--- config.mk ---
export PLATFORM = asap7
export DESIGN_NAME = ws_column_sequencer
export DESIGN_NICKNAME = d
export VERILOG_FILES = /design/src/rtl/ws_column_sequencer_pkg.sv /design/src/rtl/ws_column_sequencer_skew_line.sv /design/src/rtl/ws_column_sequencer.sv
export SDC_FILE = /design/constraint.sdc
export NUM_CORES = 1
export LEC_CHECK = 0
export BUFFER_PORTS_ARGS = -buffer_cell BUFx2_ASAP7_75t_R
export CORE_UTILIZATION = 25
export CORNER = BC
export CTS_BUF_LIST = BUFx2_ASAP7_75t_R
export DETAILED_ROUTE_END_ITERATION = 8
export PLACE_DENSITY = 0.51
export REMOVE_ABC_BUFFERS = 1
export SETUP_SLACK_MARGIN = 30.0
export SLEW_MARGIN = 20
export SYNTH_ARGS = -nofsm -noshare
export SYNTH_HDL_FRONTEND = slang
export SYNTH_HIERARCHICAL = 1
export SYNTH_MINIMUM_KEEP_SIZE = 0
export SYNTH_SLANG_ARGS = --single-unit
--- constraint.sdc ---
# times in ps, capacitances in fF
create_clock -name clk -period 172 [get_ports clk]
set_input_delay 34.4 -clock clk [delete_from_list [all_inputs] [get_ports clk]]
set_output_delay 34.4 -clock clk [all_outputs]
set_load 1 [all_outputs]
--- src/rtl/ws_column_sequencer_pkg.sv ---
// ws_pkg: shared types and helpers for the weight-stationary column sequencer.
//   WS_DATA_W  - default word width for filter, ifmap and psum words
//   ws_state_e - sequencer FSM states
//   lane_lsb   - bit offset of lane k in a packed vector of w-bit words
package ws_pkg;

    localparam int WS_DATA_W = 16;

    typedef enum logic [1:0] {IDLE, LOAD_F, RUN, DRAIN} ws_state_e;

    function automatic int lane_lsb(input int k, input int w);
        return k * w;
    endfunction

endpackage

--- src/rtl/ws_column_sequencer_skew_line.sv ---
// ws_skew_line: per-lane skew delay of DEPTH registers followed by the PE-facing output register.
//   clk  - clock
//   rst  - synchronous active-low reset, clears every stage
//   din  - lane word entering the line
//   dout - lane word after DEPTH+1 clocks (registered)
module ws_skew_line #(
    parameter int DATA_W = 16,
    parameter int DEPTH  = 1
) (
    input  logic              clk,
    input  logic              rst,
    input  logic [DATA_W-1:0] din,
    output logic [DATA_W-1:0] dout
);

    // sr[DEPTH] is the output register; sr[0..DEPTH-1] are the skew stages
    logic [DATA_W-1:0] sr [0:DEPTH];

    always_ff @(posedge clk) begin
        if (!rst) begin
            for (int i = 0; i <= DEPTH; i++) sr[i] <= '0;
        end else begin
            sr[0] <= din;
            for (int i = 1; i <= DEPTH; i++) sr[i] <= sr[i-1];
        end
    end

    assign dout = sr[DEPTH];

endmodule

--- src/rtl/ws_column_sequencer.sv ---
// ws_column_sequencer: drives one weight-stationary PE column (filter load, skewed ifmap stream, psum collect).
//   clk, rst              - clock, synchronous active-low reset
//   filt_valid/ready/data - filter vector stream, weight for PE k in lane k
//   ifm_valid/ready/data  - ifmap vector stream, ifm_last closes a pass
//   psum_valid/data       - one column result per accepted ifmap vector, no backpressure
//   complete              - one-cycle pulse once a pass has fully drained
//   pe_filt, pe_load_f    - filter shift chain into PE0
//   pe_load_i, pe_start   - broadcast compute enables
//   pe_ifmap              - skewed ifmap lanes, lane k to PE k
//   pe_psum0              - psum input of PE0, tied to zero
//   pe_psum_last          - psum output of the last PE
module ws_column_sequencer
    import ws_pkg::*;
#(
    parameter int DATA_W = WS_DATA_W,
    parameter int NUM_PE = 4
) (
    input  logic                     clk,
    input  logic                     rst,
    input  logic                     filt_valid,
    output logic                     filt_ready,
    input  logic [NUM_PE*DATA_W-1:0] filt_data,
    input  logic                     ifm_valid,
    output logic                     ifm_ready,
    input  logic [NUM_PE*DATA_W-1:0] ifm_data,
    input  logic                     ifm_last,
    output logic                     psum_valid,
    output logic [DATA_W-1:0]        psum_data,
    output logic                     complete,
    output logic [DATA_W-1:0]        pe_filt,
    output logic                     pe_load_f,
    output logic                     pe_load_i,
    output logic                     pe_start,
    output logic [NUM_PE*DATA_W-1:0] pe_ifmap,
    output logic [DATA_W-1:0]        pe_psum0,
    input  logic [DATA_W-1:0]        pe_psum_last
);

    localparam int VW = NUM_PE * DATA_W;
    localparam int CW = $clog2(NUM_PE);

    ws_state_e         state;
    logic [VW-1:0]     filt_buf;
    logic [CW-1:0]     cnt;
    logic              filt_loaded;
    logic [VW-1:0]     in_vec;
    logic              in_vld;
    logic [NUM_PE:0]   tag;
    logic              filt_fire;
    logic              ifm_fire;
    logic              drain_empty;

    assign filt_fire   = filt_valid & filt_ready;
    // a filter handshake in the same cycle takes priority, so the ifmap is not consumed
    assign ifm_fire    = ifm_valid & ifm_ready & ~filt_fire;
    assign drain_empty = ~in_vld & ~|tag;
    assign pe_psum0    = '0;

    always_ff @(posedge clk) begin
        if (!rst) begin
            state       <= IDLE;
            filt_buf    <= '0;
            cnt         <= '0;
            filt_loaded <= 1'b0;
            filt_ready  <= 1'b0;
            ifm_ready   <= 1'b0;
            complete    <= 1'b0;
            pe_filt     <= '0;
            pe_load_f   <= 1'b0;
            pe_load_i   <= 1'b0;
            pe_start    <= 1'b0;
        end else begin
            complete <= 1'b0;
            case (state)
                IDLE: begin
                    filt_ready <= 1'b1;
                    ifm_ready  <= filt_loaded;
                    if (filt_fire) begin
                        // the deepest PE's weight goes first so the chain settles in lane order
                        state      <= LOAD_F;
                        filt_ready <= 1'b0;
                        ifm_ready  <= 1'b0;
                        pe_load_f  <= 1'b1;
                        pe_filt    <= filt_data[lane_lsb(NUM_PE-1, DATA_W) +: DATA_W];
                        filt_buf   <= filt_data << DATA_W;
                        cnt        <= CW'(NUM_PE-1);
                    end else if (ifm_fire) begin
                        state      <= ifm_last ? DRAIN : RUN;
                        filt_ready <= 1'b0;
                        ifm_ready  <= ~ifm_last;
                        pe_load_i  <= 1'b1;
                        pe_start   <= 1'b1;
                    end
                end
                LOAD_F: begin
                    if (cnt == '0) begin
                        state       <= IDLE;
                        pe_load_f   <= 1'b0;
                        pe_filt     <= '0;
                        filt_loaded <= 1'b1;
                        filt_ready  <= 1'b1;
                        ifm_ready   <= 1'b1;
                    end else begin
                        cnt      <= cnt - 1'b1;
                        pe_filt  <= filt_buf[VW-1 -: DATA_W];
                        filt_buf <= filt_buf << DATA_W;
                    end
                end
                RUN: begin
                    if (ifm_fire && ifm_last) begin
                        state     <= DRAIN;
                        ifm_ready <= 1'b0;
                    end
                end
                DRAIN: begin
                    // load_i/start stay high until the last real slot has left the column
                    if (drain_empty) begin
                        state      <= IDLE;
                        complete   <= 1'b1;
                        pe_load_i  <= 1'b0;
                        pe_start   <= 1'b0;
                        filt_ready <= 1'b1;
                        ifm_ready  <= filt_loaded;
                    end
                end
                default: state <= IDLE;
            endcase
        end
    end

    // bubbles are zero vectors so the PEs keep accumulating without being cleared
    always_ff @(posedge clk) begin
        if (!rst) begin
            in_vec     <= '0;
            in_vld     <= 1'b0;
            tag        <= '0;
            psum_valid <= 1'b0;
            psum_data  <= '0;
        end else begin
            in_vec     <= ifm_fire ? ifm_data : '0;
            in_vld     <= ifm_fire;
            tag        <= {tag[NUM_PE-1:0], in_vld};
            psum_valid <= tag[NUM_PE];
            psum_data  <= tag[NUM_PE] ? pe_psum_last : '0;
        end
    end

    for (genvar k = 0; k < NUM_PE; k++) begin : g_lane
        ws_skew_line #(
            .DATA_W(DATA_W),
            .DEPTH (k)
        ) u_skew (
            .clk (clk),
            .rst (rst),
            .din (in_vec[lane_lsb(k, DATA_W) +: DATA_W]),
            .dout(pe_ifmap[lane_lsb(k, DATA_W) +: DATA_W])
        );
    end

endmodule

**Yosys cells after proc, flatten, opt, wreduce, memory -nomap -nowiden**

Memories as Yosys holds them, arrays and structs flattened.
Cells that the tools add are included.

- Bits in latches: 0
- Output and inout bits: 119
- Memory bits (writable): 160
- Register bits: 177
- ROM bits: 0
- Bits of input ports: 149
- Memories kept: 4

- Mux-type cells: 47
- Bitwise gates (word level): 16
- Equal/unequal tests: 11
- Reduce and logical (&&, ||, !) cells: 20
- Multipliers: 0
- $add $sub $neg: 1
- Div/mod/pow operators: 0
- Shift-type cells: 0
- $lt $le $gt $ge: 0

Memory list:

| name | depth | bits a word | read ports | clocked after memory_dff | wr ports | line | RTL |
|---|---|---|---|---|---|---|---|
| g_lane[3].u_skew.sr | 4 | 16 | 4 | 0 | 4 | ws_column_sequencer_skew_line.sv:17 | `logic [DATA_W-1:0] sr [0:DEPTH];` |
| g_lane[2].u_skew.sr | 3 | 16 | 3 | 0 | 3 | ws_column_sequencer_skew_line.sv:17 |  |
| g_lane[1].u_skew.sr | 2 | 16 | 2 | 0 | 2 | ws_column_sequencer_skew_line.sv:17 |  |
| g_lane[0].u_skew.sr | 1 | 16 | 1 | 0 | 1 | ws_column_sequencer_skew_line.sv:17 |  |

Operator list:

| operator | number |
|---|---|
| $mux W16 | 12 |
| $mux W64 | 2 |
| $pmux W64 S2 | 1 |
| $pmux W16 S2 | 1 |
| $mux W1 | 18 |
| $reduce_or A16 Y1 | 1 |
| $mux W2 | 7 |
| $ne A2 B2 Y1 const B | 7 |
| $reduce_and A3 Y1 | 4 |
| $reduce_and A2 Y1 | 5 |
| $or A1 B1 Y1 | 9 |
| $pmux W2 S4 | 1 |
| $reduce_and A4 Y1 | 2 |
| $reduce_or A5 Y1 | 1 |
| $and A1 B1 Y1 | 4 |
| $eq A2 B2 Y1 const B | 2 |
| $logic_not A2 Y1 | 2 |
| $pmux W1 S2 | 2 |
| $pmux W1 S4 | 1 |
| $pmux W2 S2 | 1 |
| $reduce_bool A2 Y1 | 2 |
| $ne A3 B3 Y1 const B | 1 |
| $not A1 Y1 | 3 |
| $pmux W1 S3 | 1 |
| other kinds (5) | 5 |

**Logic depth before layout (Yosys ltp)**

Gate-level depths: netlist of the first run.

- Word-level depth: 6
- Depth in mapped cells: 7

**Hierarchy**

Netlist of the first run, hierarchy kept.

By module, submodules not included:

| module | cells each | area each (um^2) | times used | seq. area each (um^2) |
|---|---|---|---|---|
| ws_column_sequencer | 701 | 91.431 | 1 | 46.948 |
| ws_skew_line (g_lane[3].u_skew) | 199 | 32.397 | 1 | 18.662 |
| ws_skew_line (g_lane[2].u_skew) | 165 | 23.590 | 1 | 13.997 |
| ws_skew_line (g_lane[1].u_skew) | 115 | 15.134 | 1 | 9.331 |
| ws_skew_line (g_lane[0].u_skew) | 49 | 7.611 | 1 | 4.666 |

**Least setup slack after synthesis of the first run**

No wires, ideal clock.

- Path type: reg-to-reg
- From: register state[0]
- To: register filt_buf[30]
- Arrival: 180.2 ps
- Period minus slack after synthesis: 195.1 ps
- Setup slack: -23.1 ps
- Cell stages (with the launch flop): 8
- Setup time: 14.9 ps
- Cell sequence: DFFHQNx1 > INVx4 > OA211x2 > BUFx6f > NOR2x2 > BUFx6f > AO32x1 > AND2x4

- Longest elaborated chain between the ends: 3

Ends and longest elaborated chain:

| element | line | RTL |
|---|---|---|
| start, declared | ws_column_sequencer.sv:42 | `ws_state_e state;` |
| start signal, assigned | ws_column_sequencer.sv:88 | `state <= ifm_last ? DRAIN : RUN;` |
| $eq A2 B1 Y1 or $logic_not A2 Y1 (tied branches) | ws_column_sequencer.sv:74 | `case (state)` |
| $ne A2 B2 Y1 (no line) or $reduce_bool A2 Y1 (tied branches) | - |  |
| $reduce_and A3 Y1 (no line) | - |  |
| end signal, assigned | ws_column_sequencer.sv:85 | `filt_buf <= filt_data << DATA_W;` |
| end signal, assigned | ws_column_sequencer.sv:106 | `filt_buf <= filt_buf << DATA_W;` |
| end, declared | ws_column_sequencer.sv:43 | `logic [VW-1:0] filt_buf;` |

Several ways; a longest one is shown, not always the timed one.
A chain may end at the register's enable or synchronous reset.

**Final worst setup path of the first run**

- From: register filt_ready
- To: output port filt_ready

RTL lines:

| element | line | RTL |
|---|---|---|
| start, declared | ws_column_sequencer.sv:21 | `output logic filt_ready,` |
| start signal, assigned | ws_column_sequencer.sv:65 | `filt_ready <= 1'b0;` |
| start signal, assigned | ws_column_sequencer.sv:76 | `filt_ready <= 1'b1;` |
| start signal, assigned | ws_column_sequencer.sv:81 | `filt_ready <= 1'b0;` |

No word-level cell between the ends.

==> key figures, run 1 <==
STA
  – PnR worst setup slack: -23.49 ps
  – Worst slew margin: 0.7684
  – Worst Tran Pin Value: 74.11 ps
  – Setup TNS: -809.6 ps
  – Layout Skew: 9.963 ps
  – F_max: 5115 MHz
  – Pins Over Slew Limit: 0
  – RSZ-0062 raised after global routing: true
  – Final hold vios: 0
  – Final hold slack: 10.39 ps
  – Finish-stage setup viols: 93
  – Post-route minimum period: 195.5 ps
  – Final period utilization: 1.137

Cells and area
  – Finished Cell Area: 243.4 um^2
  – Share of post-route cells with drive strength above 1: 0.5783
  – Nets: 2187
  – ANT cells: 0
  – Layout fillers: 2954
  – Area Overhead vs Synth: 43.06%

Synthesis
  – Mapped Cells: 1229
  – Register area share after synthesis: 0.5501
  – Distinct cell type count after synthesis: 30
  – Mapped cell area: 170.2 um^2
  – Synth Warn #: 37
  – Seq cells post-synth: 321
  – Mean Syn Cell Area: 0.1385 um^2

Worst setup path
  – Reg2Reg Depth: 7
  – Worst path arrival time: 161 ps
  – Reg2reg start: state[0]
  – RR Endpoint: filt_buf[31]
  – Max stage delay cell, worst path: DFFHQNx1
  – Crit Path Class: reg -> out
  – Slowest stage delay, CP: 45 ps
  – R2R setup slack: -17 ps
  – Crit-path cells: INVx2 -> BUFx6f -> BUFx6f
  – Crit start category: flop
  – Worst setup EP type: primary output
  – CP required: 138 ps
  – Critical path fanouts, max: 3
  – Top cell by count, worst path: BUFx6f

Pwr
  – P_leak: 160.5 nW
  – PD cells: 31650 mW/mm^2
  – VDD IR max: 8.424 mV

Clock tree
  – Worst skew pair latency: 80 ps
  – CTS tree: done
  – Clk sinks: 321
  – CTS buffer count: 56
  – Worst-path clk slew: 19 ps
  – Clock root buffer: BUFx2
  – H-tree depth: 2
  – Clk buf depth: 3

Route
  – Routed wire length: 3837 um
  – Routed wl M3: 1865 um
  – M2 wire length: 1410 um
  – Iteration-0 DRC Markers: 203
  – Routed via count: 12310
  – M4 WL post-DR: 328 um
  – Routed wire length per instance: 1.662 um
  – TritonRoute pass-1 iters: 5
  – # DRC: 0
  – Routed Antenna Nets: 0
  – Post-DR vias/cell: 5.330

Place
  – IO Port Bufs: 251
  – Placed cell area: 189.5 um^2
  – DP Wirelength: 2280 um
  – Gp weighted congestion: 0.5220

Global route
  – Total grt overflow: 0
  – First-pass GRT wire length: 5701 um
  – Largest net degree at the start of global routing: 69
  – Total track usage: 0.05561
  – Vias in the first global route: 11730

Status
  – Failing checks: negative setup slack
  – Outcome: finished with violations

Min path
  – Hold Path Depth: 5
  – Hold EP: filt_buf[37]
  – Worst hold path type: in -> reg
  – Hold wc startpoint: filt_data[21]

Floorplanning
  – IO Pins: 268
  – Row count: 96
  – Die width: 28.09 um
  – Area of the die: 789.0 um^2
  – Die height: 28.09 um
  – Core footprint: 674.6 um^2
  – Initial Util: 0.2522

Job
  – Max cap viols: 0
-- cell usage in the layout (no fill, tap or decap), drive strengths merged --
cell type and n:
AND2 182, AND3 102, AND4 2, AO21 35, AO22 2, AO221 17, AO222 1, AO32 16
AOI21 1, BUF 929, DFFHQN 321, INV 317, NAND2 18, NOR2 25, OA21 6, OA211 54
OAI21 2, OAI22 2, OR3 19, OR5 1, TIELO 16
-- per-stage QoR --
| stage | std cells | util | total power [mW] | setup WS [ps] |
|---|---|---|---|---|
| 6_report | 2309 | 0.3608 | 7.706 | -23.49 |
| 5_1_grt | 2309 | 0.3608 | 7.982 | -38.54 |
| 3_3_place_gp | 1663 | 0.2809 | 5.368 | -10.56 |
| 4_1_cts | 2165 | 0.3438 | 7.604 | -31.18 |
| 3_5_place_dp | 1663 | 0.2809 | 5.380 | -14.48 |
| 2_1_floorplan | 1126 | - | 4.803 | -170.6 |
-- flip-flops by register name (all words and copies together), names as in the netlist --
register / count
g_lane.u_skew/sr: 160
in_vec: 64
filt_buf: 48
filt_ready: 1
ifm_ready: 1
filt_loaded: 1
pe_load_f: 1
psum_valid: 1
pe_start: 1
cnt: 2
psum_data: 16
state: 2
tag: 5
complete: 1
in_vld: 1
pe_filt: 16
-- report_power, final --
group          switching, mW  internal [mW]
clock                   1.02          0.616
sequential             0.124           3.31
combinational           1.13           1.52
-- what timing repair did --
item	in CTS	in global routing
hold buffers	362	131
hold endpoints to repair	198	87
setup endpoints to repair	240	242
pin swaps	104	25
setup buffers	27	13
gates resized for setup	190	16
gates cloned	25	0
-- layout make-up --
| cell class | instances | area, um^2 | share of cell area |
|---|---|---|---|
| Clock buffer | 78 | 5.686 | 0.02336 |
| Clock inverter | 10 | 0.6707 | 0.002755 |
| Inverter | 307 | 13.54 | 0.05564 |
| Multi-Input combinational cell | 485 | 51.99 | 0.2136 |
| Sequential cell | 321 | 93.62 | 0.3846 |
| Tap cell | 241 | 7.028 | 0.02887 |
| Tie cell | 16 | 0.6998 | 0.002875 |
| Timing Repair Buffer | 851 | 70.20 | 0.2884 |
-- layer usage --
metal | GRT usage | share of wire | vias to the layer above
M1 | - | - | 5285
M2 | 0.1126 | 0.37 | 6137
M6 | 0 | 0 | 0
M3 | 0.1161 | 0.49 | 644
M7 | 0 | 0 | -
M5 | 0.02139 | 0.060 | 0
M4 | 0.02106 | 0.085 | 241
-- worst max-delay path: cells and delay by family (launching register included) --
| family | cells | cell delay (ps) |
|---|---|---|
| DFF | 1 | 45 |
| buffers and inverters | 3 | 35 |
-- cells by family (layout without fill, tap and decap cells) --
| group | Yosys count | in the layout | synth area share |
|---|---|---|---|
| flip-flops | 321 | 321 | 0.5501 |
| AND/OR/NAND/NOR | 348 | 349 | 0.2125 |
| buffers and inverters | 425 | 1246 | 0.1480 |
| other | 1 | 16 | 0.0002570 |
| AO/OA/AOI/OAI | 134 | 136 | 0.08920 |
-- how the worst max path moves through the flow --
stage	depth (start not counted)	from	slack [ps]	to
2_1_floorplan	4	state[1]	-171	ifm_ready
3_3_place_gp	6	state[0]	-11	filt_buf[31]
3_5_place_dp	6	state[0]	-14	filt_buf[31]
4_1_cts	3	filt_ready	-31	filt_ready
5_1_grt	3	filt_ready	-39	filt_ready
6_report	3	filt_ready	-23	filt_ready
-- cells in the mapped netlist, drive strengths merged --
cell type / n / area [um^2]
NOR2: 24 / 2.158
AND4: 2 / 0.2041
AO222: 1 / 0.1750
AO21: 35 / 3.062
BUF: 118 / 11.69
INV: 307 / 13.49
AO22: 2 / 0.2624
OAI22: 2 / 0.2916
NAND2: 18 / 1.575
OA211: 53 / 6.182
DFFHQN: 321 / 93.60
OR5: 1 / 0.1166
TIELO: 1 / 0.04374
AOI21: 1 / 0.1166
AO221: 17 / 2.479
OAI21: 2 / 0.2333
AND2: 182 / 21.40
OA21: 5 / 0.5103
AO32: 16 / 1.866
OR3: 19 / 1.662
AND3: 102 / 9.040
No activity file was read; power rests on OpenSTA's default activity.
==> run 2: changes to the inputs <==
Settings changed: CORE_UTILIZATION 25 to 52, PLACE_DENSITY 0.51 to 0.85.
==> key figures, run 2 (same netlist as run 1, synthesis figures left out) <==
Status
  – Outcome: finished with violations
  – Failing checks: negative setup slack

Clock tree
  – Clk buf depth: 3 (unchanged)
  – Worst skew pair latency: 78 ps (-2 ps)
  – Worst-path clk slew: 22 ps (+2 ps)
  – Clock root buffer: BUFx2
  – CTS buffer count: 53 (-5.4%)
  – H-tree depth: 2 (unchanged)
  – CTS tree: done
  – Clk sinks: 321 (unchanged)

STA
  – Post-route minimum period: 187.3 ps (-8.167 ps)
  – F_max: 5338 MHz (+4.4%)
  – Worst Tran Pin Value: 90.52 ps (+16.41 ps)
  – Final period utilization: 1.089 (-0.04748)
  – Final hold vios: 0 (unchanged)
  – Setup TNS: -710.8 ps (+98.85 ps)
  – RSZ-0062 raised after global routing: true
  – Pins Over Slew Limit: 0 (unchanged)
  – Finish-stage setup viols: 88 (-5.4%)
  – Worst slew margin: 0.7171 (-0.05129)
  – PnR worst setup slack: -15.32 ps (+8.167 ps)
  – Layout Skew: 12.25 ps (+2.284 ps)

Min path
  – Hold Path Depth: 5 (unchanged)
  – Hold wc startpoint: filt_data[11]
  – Worst hold path type: in -> reg

Route
  – Routed wire length: 4159 um (+8.4%)
  – Routed wl M3: 2243 um (+20%)
  – Max Used Layer: M5
  – M2 wire length: 1158 um (-18%)
  – Post-DR vias/cell: 6.146 (+15%)
  – TritonRoute pass-1 iters: 4 (-1)
  – Routed Antenna Nets: 0 (unchanged)
  – Iteration-0 DRC Markers: 324 (+60%)
  – Routed wire length per instance: 1.985 um (+19%)
  – M4 WL post-DR: 459 um (+40%)
  – # DRC: 0 (unchanged)
  – Routed via count: 12880 (+4.6%)

Worst setup path
  – Critical path fanouts, max: 8 (+5)
  – Crit start category: flop
  – Worst setup EP type: flop
  – CP required: 241 ps (+103 ps)
  – Reg2Reg Depth: 6 (-1)
  – Crit Path Class: reg -> reg
  – Crit path from: state[0]
  – Reg2reg start: state[0]
  – Worst path arrival time: 256 ps (+95 ps)

Cells and area
  – Top Registers: g_lane.u_skew/sr x160, in_vec x64, filt_buf x48
  – Top reg by flops: g_lane.u_skew/sr
  – Nets: 2068 (-5.4%)
  – Max FFs per register: 160 (unchanged)
  – Most frequent cells in the layout: 627 x BUFx2, 320 x DFFHQNx1, 302 x INVx1
  – Commonest non-fill, non-tap cell in the layout: BUFx2
  – Non-Filler Instances: 2095 (-9.3%)
  – Area Overhead vs Synth: 36.44%
  – Multi-input gate area: 52.09 um^2 (+0.20%)
  – Fin util: 0.7224 (+0.3615)
  – Share of post-route cells with drive strength above 1: 0.5593 (-0.01899)
  – Layout fillers: 1107 (-63%)
  – FF+latch area: 93.62 um^2 (unchanged)
  – ANT cells: 0 (unchanged)

Place
  – IO Port Bufs: 251 (unchanged)
  – Gp weighted congestion: 0.5728 (+9.7%)
  – Worst slack at placement: -9.198 ps (+5.280 ps)
  – Cells after DPL: 1552 (-6.7%)
  – DP Wirelength: 2026 um (-11%)

Pwr
  – P_leak: 154.7 nW (-3.6%)
  – Total power draw: 7.823 mW (+1.5%)
  – VDD IR max: 11.23 mV (+33%)
  – PD cells: 33700 mW/mm^2 (+6.5%)

Floorplanning
  – IO Pins: 268 (unchanged)
  – Area of the die: 403.6 um^2 (-49%)
  – Die height: 20.09 um (-28%)
  – Die width: 20.09 um (-28%)
  – Initial Util: 0.5294 (+0.2772)
  – Row count: 66 (-31%)
  – Core footprint: 321.4 um^2 (-52%)

Global route
  – Vias in the first global route: 12520 (+6.8%)
  – First-pass GRT wire length: 6004 um (+5.3%)
  – Largest net degree at the start of global routing: 55 (-20%)
  – Total track usage: 0.1145 (+0.05886)
  – Total grt overflow: 0 (unchanged)

Job
  – Max cap viols: 0 (unchanged)
[run 2: changes by cell type in the layout (fill, tap and decap cells not counted), moves of 7 or more]
cell     change
BUFx3        -7
BUFx6f      -15
NAND2x2      +7
NAND2x1      -7
BUFx2       -91
INVx2        +9
[run 2: final timing paths]
path	slack (ps)	endpoint
max	-15	filt_buf[29]
min	5	filt_buf[27]
min reg2reg	30	tag[2]
max reg2reg	-15	filt_buf[29]
[run 2: layout make-up]
class,instances,area share
clock inverters,19,0.005966
inverters,307,0.05828
repair buffers,738,0.2634
clock buffers,80,0.02512
flip-flops and latches,321,0.4032
multi-input cells,482,0.2244
well taps,132,0.01658
tie cells,16,0.003014
[run 2: repair_timing]
item                                   4_1_cts  5_1_grt
setup buffers                               17       10
resized for setup                          163       29
pin swaps                                   62       30
hold buffers                               338       62
cloned                                      16        1
setup endpoints to repair                  240      240
endpoints found under the hold margin      144       61
[run 2: power breakdown]
group	internal [mW]	switching [mW]	total (mW)
sequential	3.30	0.152	3.45
clock	0.644	1.08	1.72
combinational	1.46	1.19	2.65
[run 2: critical path, cell delays in order (launching register included)]
cell and delay [ps]:
DFFHQNx2 51, INVx4 8, OA211x2 32, NOR2x2 25, BUFx6f 24, AO32x1 19
AND2x2 15
[run 2: through the flow]
stage / hold slack [ps] / area [um^2]
3_3_place_gp: 36.01 / 186.3
3_5_place_dp: 36.51 / 186.3
4_1_cts: -9.336 / 225.1
2_1_floorplan: 33.86 / 159.1
6_report: 5.384 / 232.2
5_1_grt: 0.1500 / 232.2
[run 2: per-layer routing]
layer / vias up / track usage
M7: - / 0
M6: 0 / 0
M5: 0 / 0.05160
M4: 289 / 0.03835
M3: 1036 / 0.2641
M2: 6495 / 0.2002
M1: 5055 / -
